`src/rtl/agc_level_monitor_if.sv`:
```
// Sample/result bundle between the AGC output stage and the level monitor.
// The master drives samples; the slave (the monitor) returns the window statistics.
interface agc_level_monitor_if #(
  parameter int DATA_W = 8
);
  logic              clk_enable;
  logic              clear;
  logic [DATA_W-1:0] In1;
  logic [DATA_W-1:0] peak_out;
  logic [DATA_W-1:0] mean_out;
  logic [7:0]        clip_count;
  logic              peak_valid;
  logic              win_active;

  modport master (
    output clk_enable, clear, In1,
    input  peak_out, mean_out, clip_count, peak_valid, win_active
  );

  modport slave (
    input  clk_enable, clear, In1,
    output peak_out, mean_out, clip_count, peak_valid, win_active
  );
endinterface

```
`src/rtl/agc_level_monitor.sv`:
```
// Windowed statistics on AGC output samples: peak |x|, mean |x| and clip count,
// published once per 2^WIN_LOG2 accepted samples.
module agc_level_monitor #(
  parameter int DATA_W      = 8,
  parameter int WIN_LOG2    = 8,
  parameter int CLIP_THRESH = 120
) (
  input logic                clk,
  input logic                reset,
  agc_level_monitor_if.slave bus
);
  localparam int            ACC_W  = DATA_W + WIN_LOG2;
  localparam [DATA_W-1:0]   CLIP_T = DATA_W'(CLIP_THRESH);

  logic [WIN_LOG2-1:0] cnt_q, cnt_d;
  logic [ACC_W-1:0]    acc_q, acc_d;
  logic [DATA_W-1:0]   run_peak_q, run_peak_d;
  logic [7:0]          run_clip_q, run_clip_d;
  logic                win_active_q, win_active_d;
  logic [DATA_W-1:0]   peak_q, peak_d;
  logic [DATA_W-1:0]   mean_q, mean_d;
  logic [7:0]          clip_q, clip_d;
  logic                valid_q, valid_d;

  logic [DATA_W-1:0]   mag;
  logic [DATA_W-1:0]   peak_new;
  logic [ACC_W-1:0]    acc_new;
  logic [7:0]          clip_new;

  always_comb begin
    // Unsigned DATA_W-bit magnitude: the most negative input maps to 2^(DATA_W-1).
    mag = bus.In1;
    if (bus.In1[DATA_W-1]) mag = ~bus.In1 + 1'b1;

    peak_new = (mag > run_peak_q) ? mag : run_peak_q;
    acc_new  = acc_q + {{WIN_LOG2{1'b0}}, mag};
    clip_new = run_clip_q;
    if (mag >= CLIP_T && run_clip_q != 8'hFF) clip_new = run_clip_q + 8'd1;

    cnt_d        = cnt_q;
    acc_d        = acc_q;
    run_peak_d   = run_peak_q;
    run_clip_d   = run_clip_q;
    win_active_d = win_active_q;
    peak_d       = peak_q;
    mean_d       = mean_q;
    clip_d       = clip_q;
    valid_d      = 1'b0;

    if (bus.clear) begin
      cnt_d        = '0;
      acc_d        = '0;
      run_peak_d   = '0;
      run_clip_d   = '0;
      win_active_d = 1'b0;
    end else if (bus.clk_enable) begin
      if (&cnt_q) begin
        // Publish including the closing sample and restart in the same edge.
        peak_d       = peak_new;
        mean_d       = acc_new[ACC_W-1 -: DATA_W];
        clip_d       = clip_new;
        valid_d      = 1'b1;
        cnt_d        = '0;
        acc_d        = '0;
        run_peak_d   = '0;
        run_clip_d   = '0;
        win_active_d = 1'b0;
      end else begin
        cnt_d        = cnt_q + 1'b1;
        acc_d        = acc_new;
        run_peak_d   = peak_new;
        run_clip_d   = clip_new;
        win_active_d = 1'b1;
      end
    end
  end

  always_ff @(posedge clk or posedge reset) begin
    if (reset) begin
      cnt_q        <= '0;
      acc_q        <= '0;
      run_peak_q   <= '0;
      run_clip_q   <= '0;
      win_active_q <= 1'b0;
      peak_q       <= '0;
      mean_q       <= '0;
      clip_q       <= '0;
      valid_q      <= 1'b0;
    end else begin
      cnt_q        <= cnt_d;
      acc_q        <= acc_d;
      run_peak_q   <= run_peak_d;
      run_clip_q   <= run_clip_d;
      win_active_q <= win_active_d;
      peak_q       <= peak_d;
      mean_q       <= mean_d;
      clip_q       <= clip_d;
      valid_q      <= valid_d;
    end
  end

  assign bus.peak_out   = peak_q;
  assign bus.mean_out   = mean_q;
  assign bus.clip_count = clip_q;
  assign bus.peak_valid = valid_q;
  assign bus.win_active = win_active_q;
endmodule

```
`src/flat_wrapper.sv`:
```
// flat-port wrapper written by rule: the top's interface ports become plain ports
module agc_level_monitor_flat 
#(
  parameter int DATA_W      = 8,
  parameter int WIN_LOG2    = 8,
  parameter int CLIP_THRESH = 120
)
  (clk, reset, bus_clk_enable, bus_clear, bus_In1, bus_peak_out, bus_mean_out, bus_clip_count, bus_peak_valid, bus_win_active);
  agc_level_monitor_if #(.DATA_W(DATA_W)) bus_i ();
  input logic clk;
  input logic reset;
  input wire logic [$bits(bus_i.clk_enable)-1:0] bus_clk_enable;
  input wire logic [$bits(bus_i.clear)-1:0] bus_clear;
  input wire logic [$bits(bus_i.In1)-1:0] bus_In1;
  output wire logic [$bits(bus_i.peak_out)-1:0] bus_peak_out;
  output wire logic [$bits(bus_i.mean_out)-1:0] bus_mean_out;
  output wire logic [$bits(bus_i.clip_count)-1:0] bus_clip_count;
  output wire logic [$bits(bus_i.peak_valid)-1:0] bus_peak_valid;
  output wire logic [$bits(bus_i.win_active)-1:0] bus_win_active;
  assign bus_i.clk_enable = bus_clk_enable;
  assign bus_i.clear = bus_clear;
  assign bus_i.In1 = bus_In1;
  assign bus_peak_out = bus_i.peak_out;
  assign bus_mean_out = bus_i.mean_out;
  assign bus_clip_count = bus_i.clip_count;
  assign bus_peak_valid = bus_i.peak_valid;
  assign bus_win_active = bus_i.win_active;
  agc_level_monitor #(.DATA_W(DATA_W), .WIN_LOG2(WIN_LOG2), .CLIP_THRESH(CLIP_THRESH)) u_core (.clk(clk), .reset(reset), .bus(bus_i));
endmodule
```
`config.mk`:
```
export PLATFORM = asap7
export DESIGN_NAME = agc_level_monitor_flat
export DESIGN_NICKNAME = d
export VERILOG_FILES = /design/src/rtl/agc_level_monitor_if.sv /design/src/rtl/agc_level_monitor.sv /design/src/flat_wrapper.sv
export SDC_FILE = /design/constraint.sdc
export NUM_CORES = 1
export LEC_CHECK = 0
export BUFFER_PORTS_ARGS = -buffer_cell BUFx2_ASAP7_75t_R
export CORE_MARGIN = 1
export CORE_UTILIZATION = 53
export CORNER = WC
export CTS_BUF_LIST = BUFx4_ASAP7_75t_R BUFx8_ASAP7_75t_R BUFx16f_ASAP7_75t_R
export CTS_CLUSTER_DIAMETER = 50
export DETAILED_ROUTE_END_ITERATION = 7
export PLACE_DENSITY = 0.74
export REMOVE_ABC_BUFFERS = 1
export SLEW_MARGIN = 10
export SYNTH_ARGS = -nofsm -noshare
export SYNTH_HDL_FRONTEND = slang
export SYNTH_SLANG_ARGS = --single-unit
```
`constraint.sdc`:
```
# times in ps, capacitances in fF
create_clock -name clk -period 910 [get_ports clk]
set_input_delay 182 -clock clk [delete_from_list [all_inputs] [get_ports clk]]
set_output_delay 182 -clock clk [all_outputs]
set_load 5 [all_outputs]
```
==> impl_metrics.json, run 1 <==
{
  "synth_comb_area_leader": "compound AO/OA/AOI/OAI gates",
  "grt_pass1_wl_um": 2090,
  "synth-adder-area-share": 0.0167,
  "critPathKind": "in -> reg",
  "dieArea_um2": 176,
  "ir_drop_uv": 1280,
  "grt_pass1_vias": 4476,
  "worst-r2r-cell-count": 10,
  "ys_async_sr_fraction": 1.00,
  "period_share": 0.807,
  "ctsResizeCount": 0,
  "drt-total-wl_um": 1260,
  "fin_cells": 665,
  "rrSetupSlack_ps": 293,
  "drv_slew": 0,
  "synth_area_leaders": "DFFASRHQNx1 (37%), AO21x1 (4.9%), OR3x1 (4.6%)",
  "diodes": 0,
  "p_switching_mw": 0.0617,
  "clock-root-buffer": "BUFx4",
  "p_seq_frac": 0.367,
  "synth_top_area_cell": "DFFASRHQNx1",
  "numPortBuffers": 37,
  "arrival_ps": 796,
  "min_period_ps": 734,
  "cts-buffers-inserted": 9,
  "wl_per_cell_um": 1.89,
  "hpwl_um": 904,
  "cts.path.max_buffers": 2,
  "syn_area_um2": 67.2,
  "combPwrFrac": 0.343,
  "startpoint_type": "input port",
  "firstDrtPassIters": 4,
  "postCtsSetupBuffers": 0,
  "setup_tns_ps": 0,
  "ant_nets": 0,
  "initial_core_util": 0.541,
  "grt_overflow": 0,
  "intPower_mw": 0.0942,
  "num-nets-final": 591,
  "hold_viol": 0,
  "place.gp.congestion": 0.523,
  "area_delta_synth_final_pct": 11.0,
  "power_mw": 0.157,
  "netlist.area_leader.share": 0.372,
  "grt_max_degree": 41,
  "synth_flop_cell": "DFFASRHQNx1",
  "clock_skew_ps": 6.02,
  "clock-sinks": 66,
  "cts_max_level": 3,
  "rsz0062_at_grt": "false",
  "outcome": "finished, final reports clean",
  "dp_cells": 649,
  "power-per-cell-area_mw_per_mm2": 2100,
  "holdPathStages": 1,
  "crit_fanout": 21,
  "vias_per_cell": 7.14,
  "vias": 4748,
  "hold_buffers": 0,
  "ys_warn_count": 1,
  "hold_class": "reg -> reg",
  "synth_cell_types": 38,
  "end_kind": "flip-flop",
  "synth_xor_area_frac": 0.0646,
  "fp.coreArea_um2": 124,
  "yosys.area_share.simple": 0.220,
  "cellLeakagePower_nw": 737,
  "pin_count": 38,
  "setup_viol": 0,
  "clk_pin_slew_ps": 34,
  "worstSkewPairLatency_ps": 92,
  "drcViolationCount": 0,
  "swShare": 0.394,
  "drt-initial-drc-count": 101,
  "worstMarginPinSlew_ps": 270,
  "drive_gt1_frac": 0.302,
  "required_ps": 972,
  "synth_common_cells": "INVx1 (67), DFFASRHQNx1 (66), AO21x1 (38)",
  "pwr-share-clk": 0.290,
  "cts_tree": "built",
  "synth_compound_area_frac": 0.241,
  "dieWidth_um": 13.3,
  "ys_seq_elements": 66,
  "die_h_um": 13.3,
  "rows": 41,
  "max-cap-violations": 0,
  "syn_inst": 494,
  "relSlewSlack": 0.155,
  "synth_most_common_cell": "INVx1",
  "track_usage": 0.0899,
  "synth_seq_area_share": 0.372,
  "timing.fmax_mhz": 1360,
  "syn_avg_cell_area_um2": 0.136
}
-- critical path, stage by stage --
cell      delay [ps]
BUFx2             52
NAND2x1           36
XNOR2x2           74
FAx1              66
INVx1             31
MAJx2             50
MAJx2             52
AOI221x1          37
OA31x2           105
OA31x2            73
OA21x2            31
-- flip-flops by register name, indices dropped and copies added, names as in the netlist --
name,cells
u_core.bus.clip_count,8
u_core.bus.peak_out,8
u_core.run_peak_q,8
u_core.run_clip_q,8
u_core.bus.win_active,1
u_core.acc_q,16
u_core.bus.mean_out,8
u_core.cnt_q,8
u_core.bus.peak_valid,1
-- per-layer routing --
metal,GRT usage,vias up,wire (um)
M1,-,1804,-
M2,0.202,2661,465
M3,0.190,252,664
M4,0.0191,31,102
M5,0.0273,0,26
M6,0,0,0
M7,0,-,0
-- power by group through the flow --
stage,clock network (mW),logic [mW],registers (mW)
after floorplan,0,0.0459,0.0576
after global placement,0,0.0525,0.0584
after detailed placement,0,0.0534,0.0585
after CTS,0.0462,0.0535,0.0573
after global routing,0.0487,0.0563,0.0577
final,0.0454,0.0537,0.0574
-- kinds of logic after synthesis --
| group | count (synthesis) |
|---|---|
| and+or+nand+nor | 160 |
| AOI/OAI and AO/OA | 130 |
| buffers and inverters | 102 |
| xor gates and xnor gates | 27 |
| DFF | 66 |
| other | 1 |
| adders and majority gates | 8 |
-- metrics by stage --
| step | util | cell area, um2 | setup WS, ps | hold WS, ps |
|---|---|---|---|---|
| 3_3_place_gp | 0.586 | 72.9 | 93.5 | 84.6 |
| 2_1_floorplan | - | 67.3 | 188 | 81.0 |
| 4_1_cts | 0.600 | 74.6 | 180 | 86.2 |
| 5_1_grt | 0.600 | 74.6 | 157 | 88.1 |
| 6_report | 0.600 | 74.6 | 176 | 85.4 |
| 3_5_place_dp | 0.586 | 72.9 | 81.6 | 86.4 |
-- layout by cell type, fill, tap and decap left out, types with 8 or more instances in the layout --
master and count:
OR2x2 11, NAND2x1 16, NOR2x1 13, AND2x2 34, BUFx4 9, AOI21x1 10
OR3x1 35, OA211x2 10, AO21x1 38, TIEHIx1 66, AND3x1 22, XNOR2x2 18
DFFASRHQNx1 66, XOR2x2 8, AO31x2 10, OAI21x1 22, OA21x2 11, INVx1 66
BUFx2 43
-- final timing paths --
kind,from,to
max,bus_In1[7],u_core.acc_q[13]
min,u_core.acc_q[1],u_core.acc_q[1]
max reg2reg,u_core.acc_q[0],u_core.acc_q[13]
min reg2reg,u_core.acc_q[1],u_core.acc_q[1]
max in group asynchronous,reset,u_core.acc_q[2]
min in group asynchronous,reset,u_core.bus.clip_count[2]
-- area by class of cell --
class | instances | area [um2]
fillers | 681 | 49.7
multi-input cells | 325 | 36.5
flip-flops and latches | 66 | 25.0
repair buffers | 43 | 3.13
inverters | 67 | 2.96
tie cells | 66 | 2.89
well taps | 82 | 2.39
clock buffers | 10 | 1.09
clock inverters | 6 | 0.685
No activity file was read; power rests on OpenSTA's default activity.
==> run 2, diff against run 1 <==
==> constraint.sdc (replaced) <==
# times in ps, capacitances in fF
create_clock -name clk -period 701 [get_ports clk]
set_input_delay 140.2 -clock clk [delete_from_list [all_inputs] [get_ports clk]]
set_output_delay 140.2 -clock clk [all_outputs]
set_load 5 [all_outputs]
==> run 2 against run 1 <==
Net effect:
- clock power is 40% higher
- highest routed layer unchanged
- clock-buffer cell count grew 2
- die area is the same
- sequential share of layout area shrank 0.74 points
==> impl_metrics.json, run 2 (synthesis results as in run 1) <==
{
  "outcome": "finished, final reports clean",
  "firstDrtPassIters": 4,
  "worstMarginPinSlew_ps": 244,
  "initial_core_util": 0.541,
  "largest-register": "u_core.acc_q",
  "drv_slew": 0,
  "grt_max_degree": 52,
  "combPwrFrac": 0.345,
  "crit_fanout": 13,
  "clock-root-buffer": "BUFx4",
  "clk_pin_slew_ps": 33,
  "wl_per_cell_um": 1.91,
  "ant_nets": 0,
  "dieArea_um2": 176,
  "vias_per_cell": 7.11,
  "drcViolationCount": 0,
  "cts_max_level": 3,
  "end_kind": "flip-flop",
  "hold_buffers": 0,
  "relSlewSlack": 0.238,
  "pin_count": 38,
  "cellLeakagePower_nw": 778,
  "period_share": 0.860,
  "diodes": 0,
  "rsz0062_at_grt": "false",
  "arrival_ps": 689,
  "worstPathCellList": "OR4x1, OR5x1, INVx1, OR3x1, BUFx5, OR3x1, OA33x2, OAI21x1",
  "grt_overflow": 0,
  "worstSkewPairLatency_ps": 93,
  "ir_drop_uv": 1860,
  "swShare": 0.376,
  "hpwl_um": 931,
  "cts-buffers-inserted": 9,
  "cts_tree": "built",
  "place.gp.congestion": 0.525,
  "layout_common_cells": "INVx1 (66), DFFASRHQNx1 (66), TIEHIx1 (66), BUFx2 (53), AO21x1 (38)",
  "largest_reg_flops": 16,
  "cp_common_cell": "OR3x1",
  "num-nets-final": 610,
  "die_h_um": 13.3,
  "drt-initial-drc-count": 101,
  "critical_path.max_stage_delay_ps": 120,
  "timing.fmax_mhz": 1660,
  "dieWidth_um": 13.3,
  "critPathKind": "reg -> reg",
  "drive_gt1_frac": 0.324,
  "rows": 41,
  "postCtsSetupBuffers": 0,
  "clock-sinks": 66,
  "intPower_mw": 0.131,
  "cp_slowest_cell": "DFFASRHQNx1",
  "grt_pass1_vias": 4630,
  "final_util": 0.614,
  "min_period_ps": 603,
  "p_switching_mw": 0.0795,
  "cts.path.max_buffers": 2,
  "p_seq_frac": 0.354,
  "ctsResizeCount": 0,
  "power-per-cell-area_mw_per_mm2": 2770,
  "track_usage": 0.0935,
  "grt_pass1_wl_um": 2160,
  "clock_skew_ps": 6.16,
  "vias": 4864,
  "fill_cells": 645,
  "hold_class": "in -> reg",
  "required_ps": 787,
  "max-cap-violations": 0,
  "hold_viol": 0,
  "startpoint_type": "flip-flop",
  "area_delta_synth_final_pct": 13.5,
  "drt-total-wl_um": 1310,
  "pwr-share-clk": 0.301,
  "fp.coreArea_um2": 124,
  "setup_viol": 0,
  "power_mw": 0.211,
  "numPortBuffers": 37
}
-- run 2: changes by cell type in the layout (fill, tap and decap cells not counted), sizes merged --
| cell | delta |
|---|---|
| BUF | +21 |
| CKINVDC | -1 |
| INV | -1 |
-- run 2: layer usage --
layer  up-vias  GRT usage  wire length, um
M1        1843          -                -
M2        2733      0.205              491
M3         252      0.199              691
M4          36     0.0279               93
M5           0     0.0249               28
M6           0          0                0
M7           -          0                0
-- run 2: area by class of cell --
type / count / area (um2) / area share
multi-input cells: 325 / 36.5 / 0.478
flip-flops and latches: 66 / 25.0 / 0.328
repair buffers: 62 / 4.86 / 0.0636
inverters: 67 / 2.96 / 0.0388
tie cells: 66 / 2.89 / 0.0378
well taps: 82 / 2.39 / 0.0313
clock buffers: 12 / 1.44 / 0.0189
clock inverters: 4 / 0.292 / 0.00382
-- run 2: final timing paths --
check                                       start                endpoint  slack (ps)  cells past startpoint
setup / recovery                  u_core.cnt_q[2]        u_core.acc_q[14]          98                      8
hold / removal                          bus_clear         u_core.cnt_q[6]          80                      2
setup reg to reg                  u_core.cnt_q[2]        u_core.acc_q[14]          98                      8
hold reg to reg            u_core.bus.peak_out[7]  u_core.bus.peak_out[7]          84                      1
max in group asynchronous                   reset        u_core.acc_q[10]         438                      3
min in group asynchronous                   reset  u_core.bus.mean_out[5]         102                      2
-- run 2: power groups by stage --
stage | clock (mW) | sequential (mW) | combinational (mW)
2_1_floorplan | 0 | 0.0748 | 0.0595
3_3_place_gp | 0 | 0.0759 | 0.0713
3_5_place_dp | 0 | 0.0762 | 0.0726
4_1_cts | 0.0647 | 0.0747 | 0.0727
5_1_grt | 0.0681 | 0.0753 | 0.0764
6_report | 0.0636 | 0.0748 | 0.0730
-- run 2: through the flow --
stage | setup TNS, ps | instances | hold slack [ps] | cell area, um2 | setup WS (ps)
after floorplan | -4.65 | 524 | 81.0 | 67.3 | -4.41
after global placement | 0 | 668 | 83.7 | 74.6 | 13.6
after detailed placement | 0 | 668 | 84.5 | 74.6 | 1.47
after CTS | 0 | 684 | 76.4 | 76.3 | 102
after global routing | 0 | 684 | 73.6 | 76.3 | 82.2
final | 0 | 684 | 79.8 | 76.3 | 98.1
-- run 2: critical path, delay by kind of cell (launching register included) --
kind / cells / cell delay, ps
buffers and inverters: 2 / 112
DFF: 1 / 120
AOI/OAI and AO/OA: 2 / 54
and+or+nand+nor: 4 / 302
==> run 3, diff against run 2 <==
--- a/config.mk
+++ b/config.mk
@@ -9,7 +9,6 @@
 export CORE_MARGIN = 1
 export CORE_UTILIZATION = 53
 export CORNER = WC
-export CTS_BUF_LIST = BUFx4_ASAP7_75t_R BUFx8_ASAP7_75t_R BUFx16f_ASAP7_75t_R
 export CTS_CLUSTER_DIAMETER = 50
 export DETAILED_ROUTE_END_ITERATION = 7
 export PLACE_DENSITY = 0.74
==> run 3 against run 2 <==
Net effect:
- non-clock buffer count unchanged
- critical path type unchanged
- clock power up 14%
- die area unchanged
- highest routed layer unchanged
- sequential power about the same
==> impl_metrics.json, run 3 (synthesis results as in run 1) <==
{
  "outcome": "finished, final reports clean",
  "grt_max_degree": 52,
  "area_delta_synth_final_pct": 13.9,
  "dieArea_um2": 176,
  "setup_viol": 0,
  "dieWidth_um": 13.3,
  "cp_common_cell": "OR3x1",
  "power_mw": 0.220,
  "period_share": 0.862,
  "startpoint_type": "flip-flop",
  "wl_m2_um": 483,
  "crit_fanout": 13,
  "clock-sinks": 66,
  "min_period_ps": 604,
  "drcViolationCount": 0,
  "rows": 41,
  "critical_path.max_stage_delay_ps": 120,
  "drive_gt1_frac": 0.324,
  "cp.buffers_inverters": 2,
  "multiInputGateArea_um2": 36.5,
  "initial_core_util": 0.541,
  "layout_common_cells": "INVx1 (66), DFFASRHQNx1 (66), TIEHIx1 (66), BUFx2 (53), AO21x1 (38)",
  "cts_max_level": 3,
  "power-per-cell-area_mw_per_mm2": 2880,
  "regArea_um2": 25.0,
  "vias_per_cell": 7.13,
  "clock-root-buffer": "BUFx4",
  "diodes": 0,
  "num-nets-final": 610,
  "clock_skew_ps": 6.36,
  "postCtsSetupBuffers": 0,
  "grt_pass1_wl_um": 2170,
  "drt-total-wl_um": 1300,
  "hold_viol": 0,
  "cellLeakagePower_nw": 785,
  "track_usage": 0.0937,
  "max-cap-violations": 0,
  "largest_reg_flops": 16,
  "dp_cells": 668,
  "cp_slowest_cell": "DFFASRHQNx1",
  "cts_tree": "built",
  "fill_cells": 644,
  "cts.path.max_buffers": 2,
  "firstDrtPassIters": 4,
  "cpLargestDelayFamily": "simple AND/OR/NAND/NOR gates",
  "worstMarginPinSlew_ps": 239,
  "ir_drop_uv": 1860,
  "hold_buffers": 0,
  "grt_overflow": 0,
  "hpwl_um": 931,
  "ctsResizeCount": 0,
  "wl_per_cell_um": 1.91,
  "holdWs_ps": 80.6,
  "drv_slew": 0,
  "wl_m3_um": 684,
  "vias": 4875,
  "place.gp.congestion": 0.525,
  "cts-buffers-inserted": 9,
  "fp.coreArea_um2": 124,
  "hold_class": "in -> reg",
  "pin_count": 38,
  "required_ps": 787,
  "clk_pin_slew_ps": 33,
  "fin_cells": 684,
  "numPortBuffers": 37,
  "worstPathCellList": "OR4x1, OR5x1, INVx1, OR3x1, BUFx5, OR3x1, OA33x2, OAI21x1",
  "die_h_um": 13.3,
  "largest-register": "u_core.acc_q",
  "relSlewSlack": 0.255,
  "drt-initial-drc-count": 104,
  "timing.fmax_mhz": 1650,
  "end_kind": "flip-flop",
  "worstSkewPairLatency_ps": 93,
  "ant_nets": 0,
  "arrival_ps": 690,
  "setup_tns_ps": 0,
  "grt_pass1_vias": 4638,
  "wl_m4_um": 104,
  "critPathKind": "reg -> reg",
  "rsz0062_at_grt": "false"
}
==> run 3: final timing paths <==
| check | from | to | slack (ps) | depth (start not counted) |
|---|---|---|---|---|
| worst min-delay path | bus_clear | u_core.cnt_q[6] | 81 | 2 |
| min in group asynchronous | reset | u_core.bus.mean_out[5] | 101 | 2 |
| max in group asynchronous | reset | u_core.acc_q[10] | 440 | 3 |
| worst max register to register | u_core.cnt_q[2] | u_core.acc_q[14] | 97 | 8 |
| worst min register to register | u_core.bus.peak_out[7] | u_core.bus.peak_out[7] | 84 | 1 |
| worst max-delay path | u_core.cnt_q[2] | u_core.acc_q[14] | 97 | 8 |
==> run 3: cell type report <==
cell class | count | share of cell area
flip-flops and latches | 66 | 0.327
tie cells | 66 | 0.0377
clock buffers | 14 | 0.0242
multi-input cells | 325 | 0.476
clock inverters | 2 | 0.00228
repair buffers | 62 | 0.0634
inverters | 67 | 0.0386
well taps | 82 | 0.0312
==> run 3: power by group <==
part / internal [mW] / switching (mW)
clock network: 0.0397 / 0.0327
registers: 0.0665 / 0.00815
logic: 0.0336 / 0.0388
total: 0.140 / 0.0797
==> run 3: per-stage QoR <==
stage | worst slack, ps | util | instance area [um2]
2_1_floorplan | -4.41 | - | 67.3
3_3_place_gp | 13.6 | 0.600 | 74.6
3_5_place_dp | 1.47 | 0.600 | 74.6
4_1_cts | 102 | 0.616 | 76.6
5_1_grt | 82.4 | 0.616 | 76.6
6_report | 96.7 | 0.616 | 76.6
==> run 3: routing by layer <==
metal,share of wire,vias to the layer above,track usage
M5,0.024,0,0.0277
M2,0.37,2719,0.205
M6,0,0,0
M4,0.080,33,0.0247
M1,-,1843,-
M3,0.52,280,0.200
M7,0,-,0
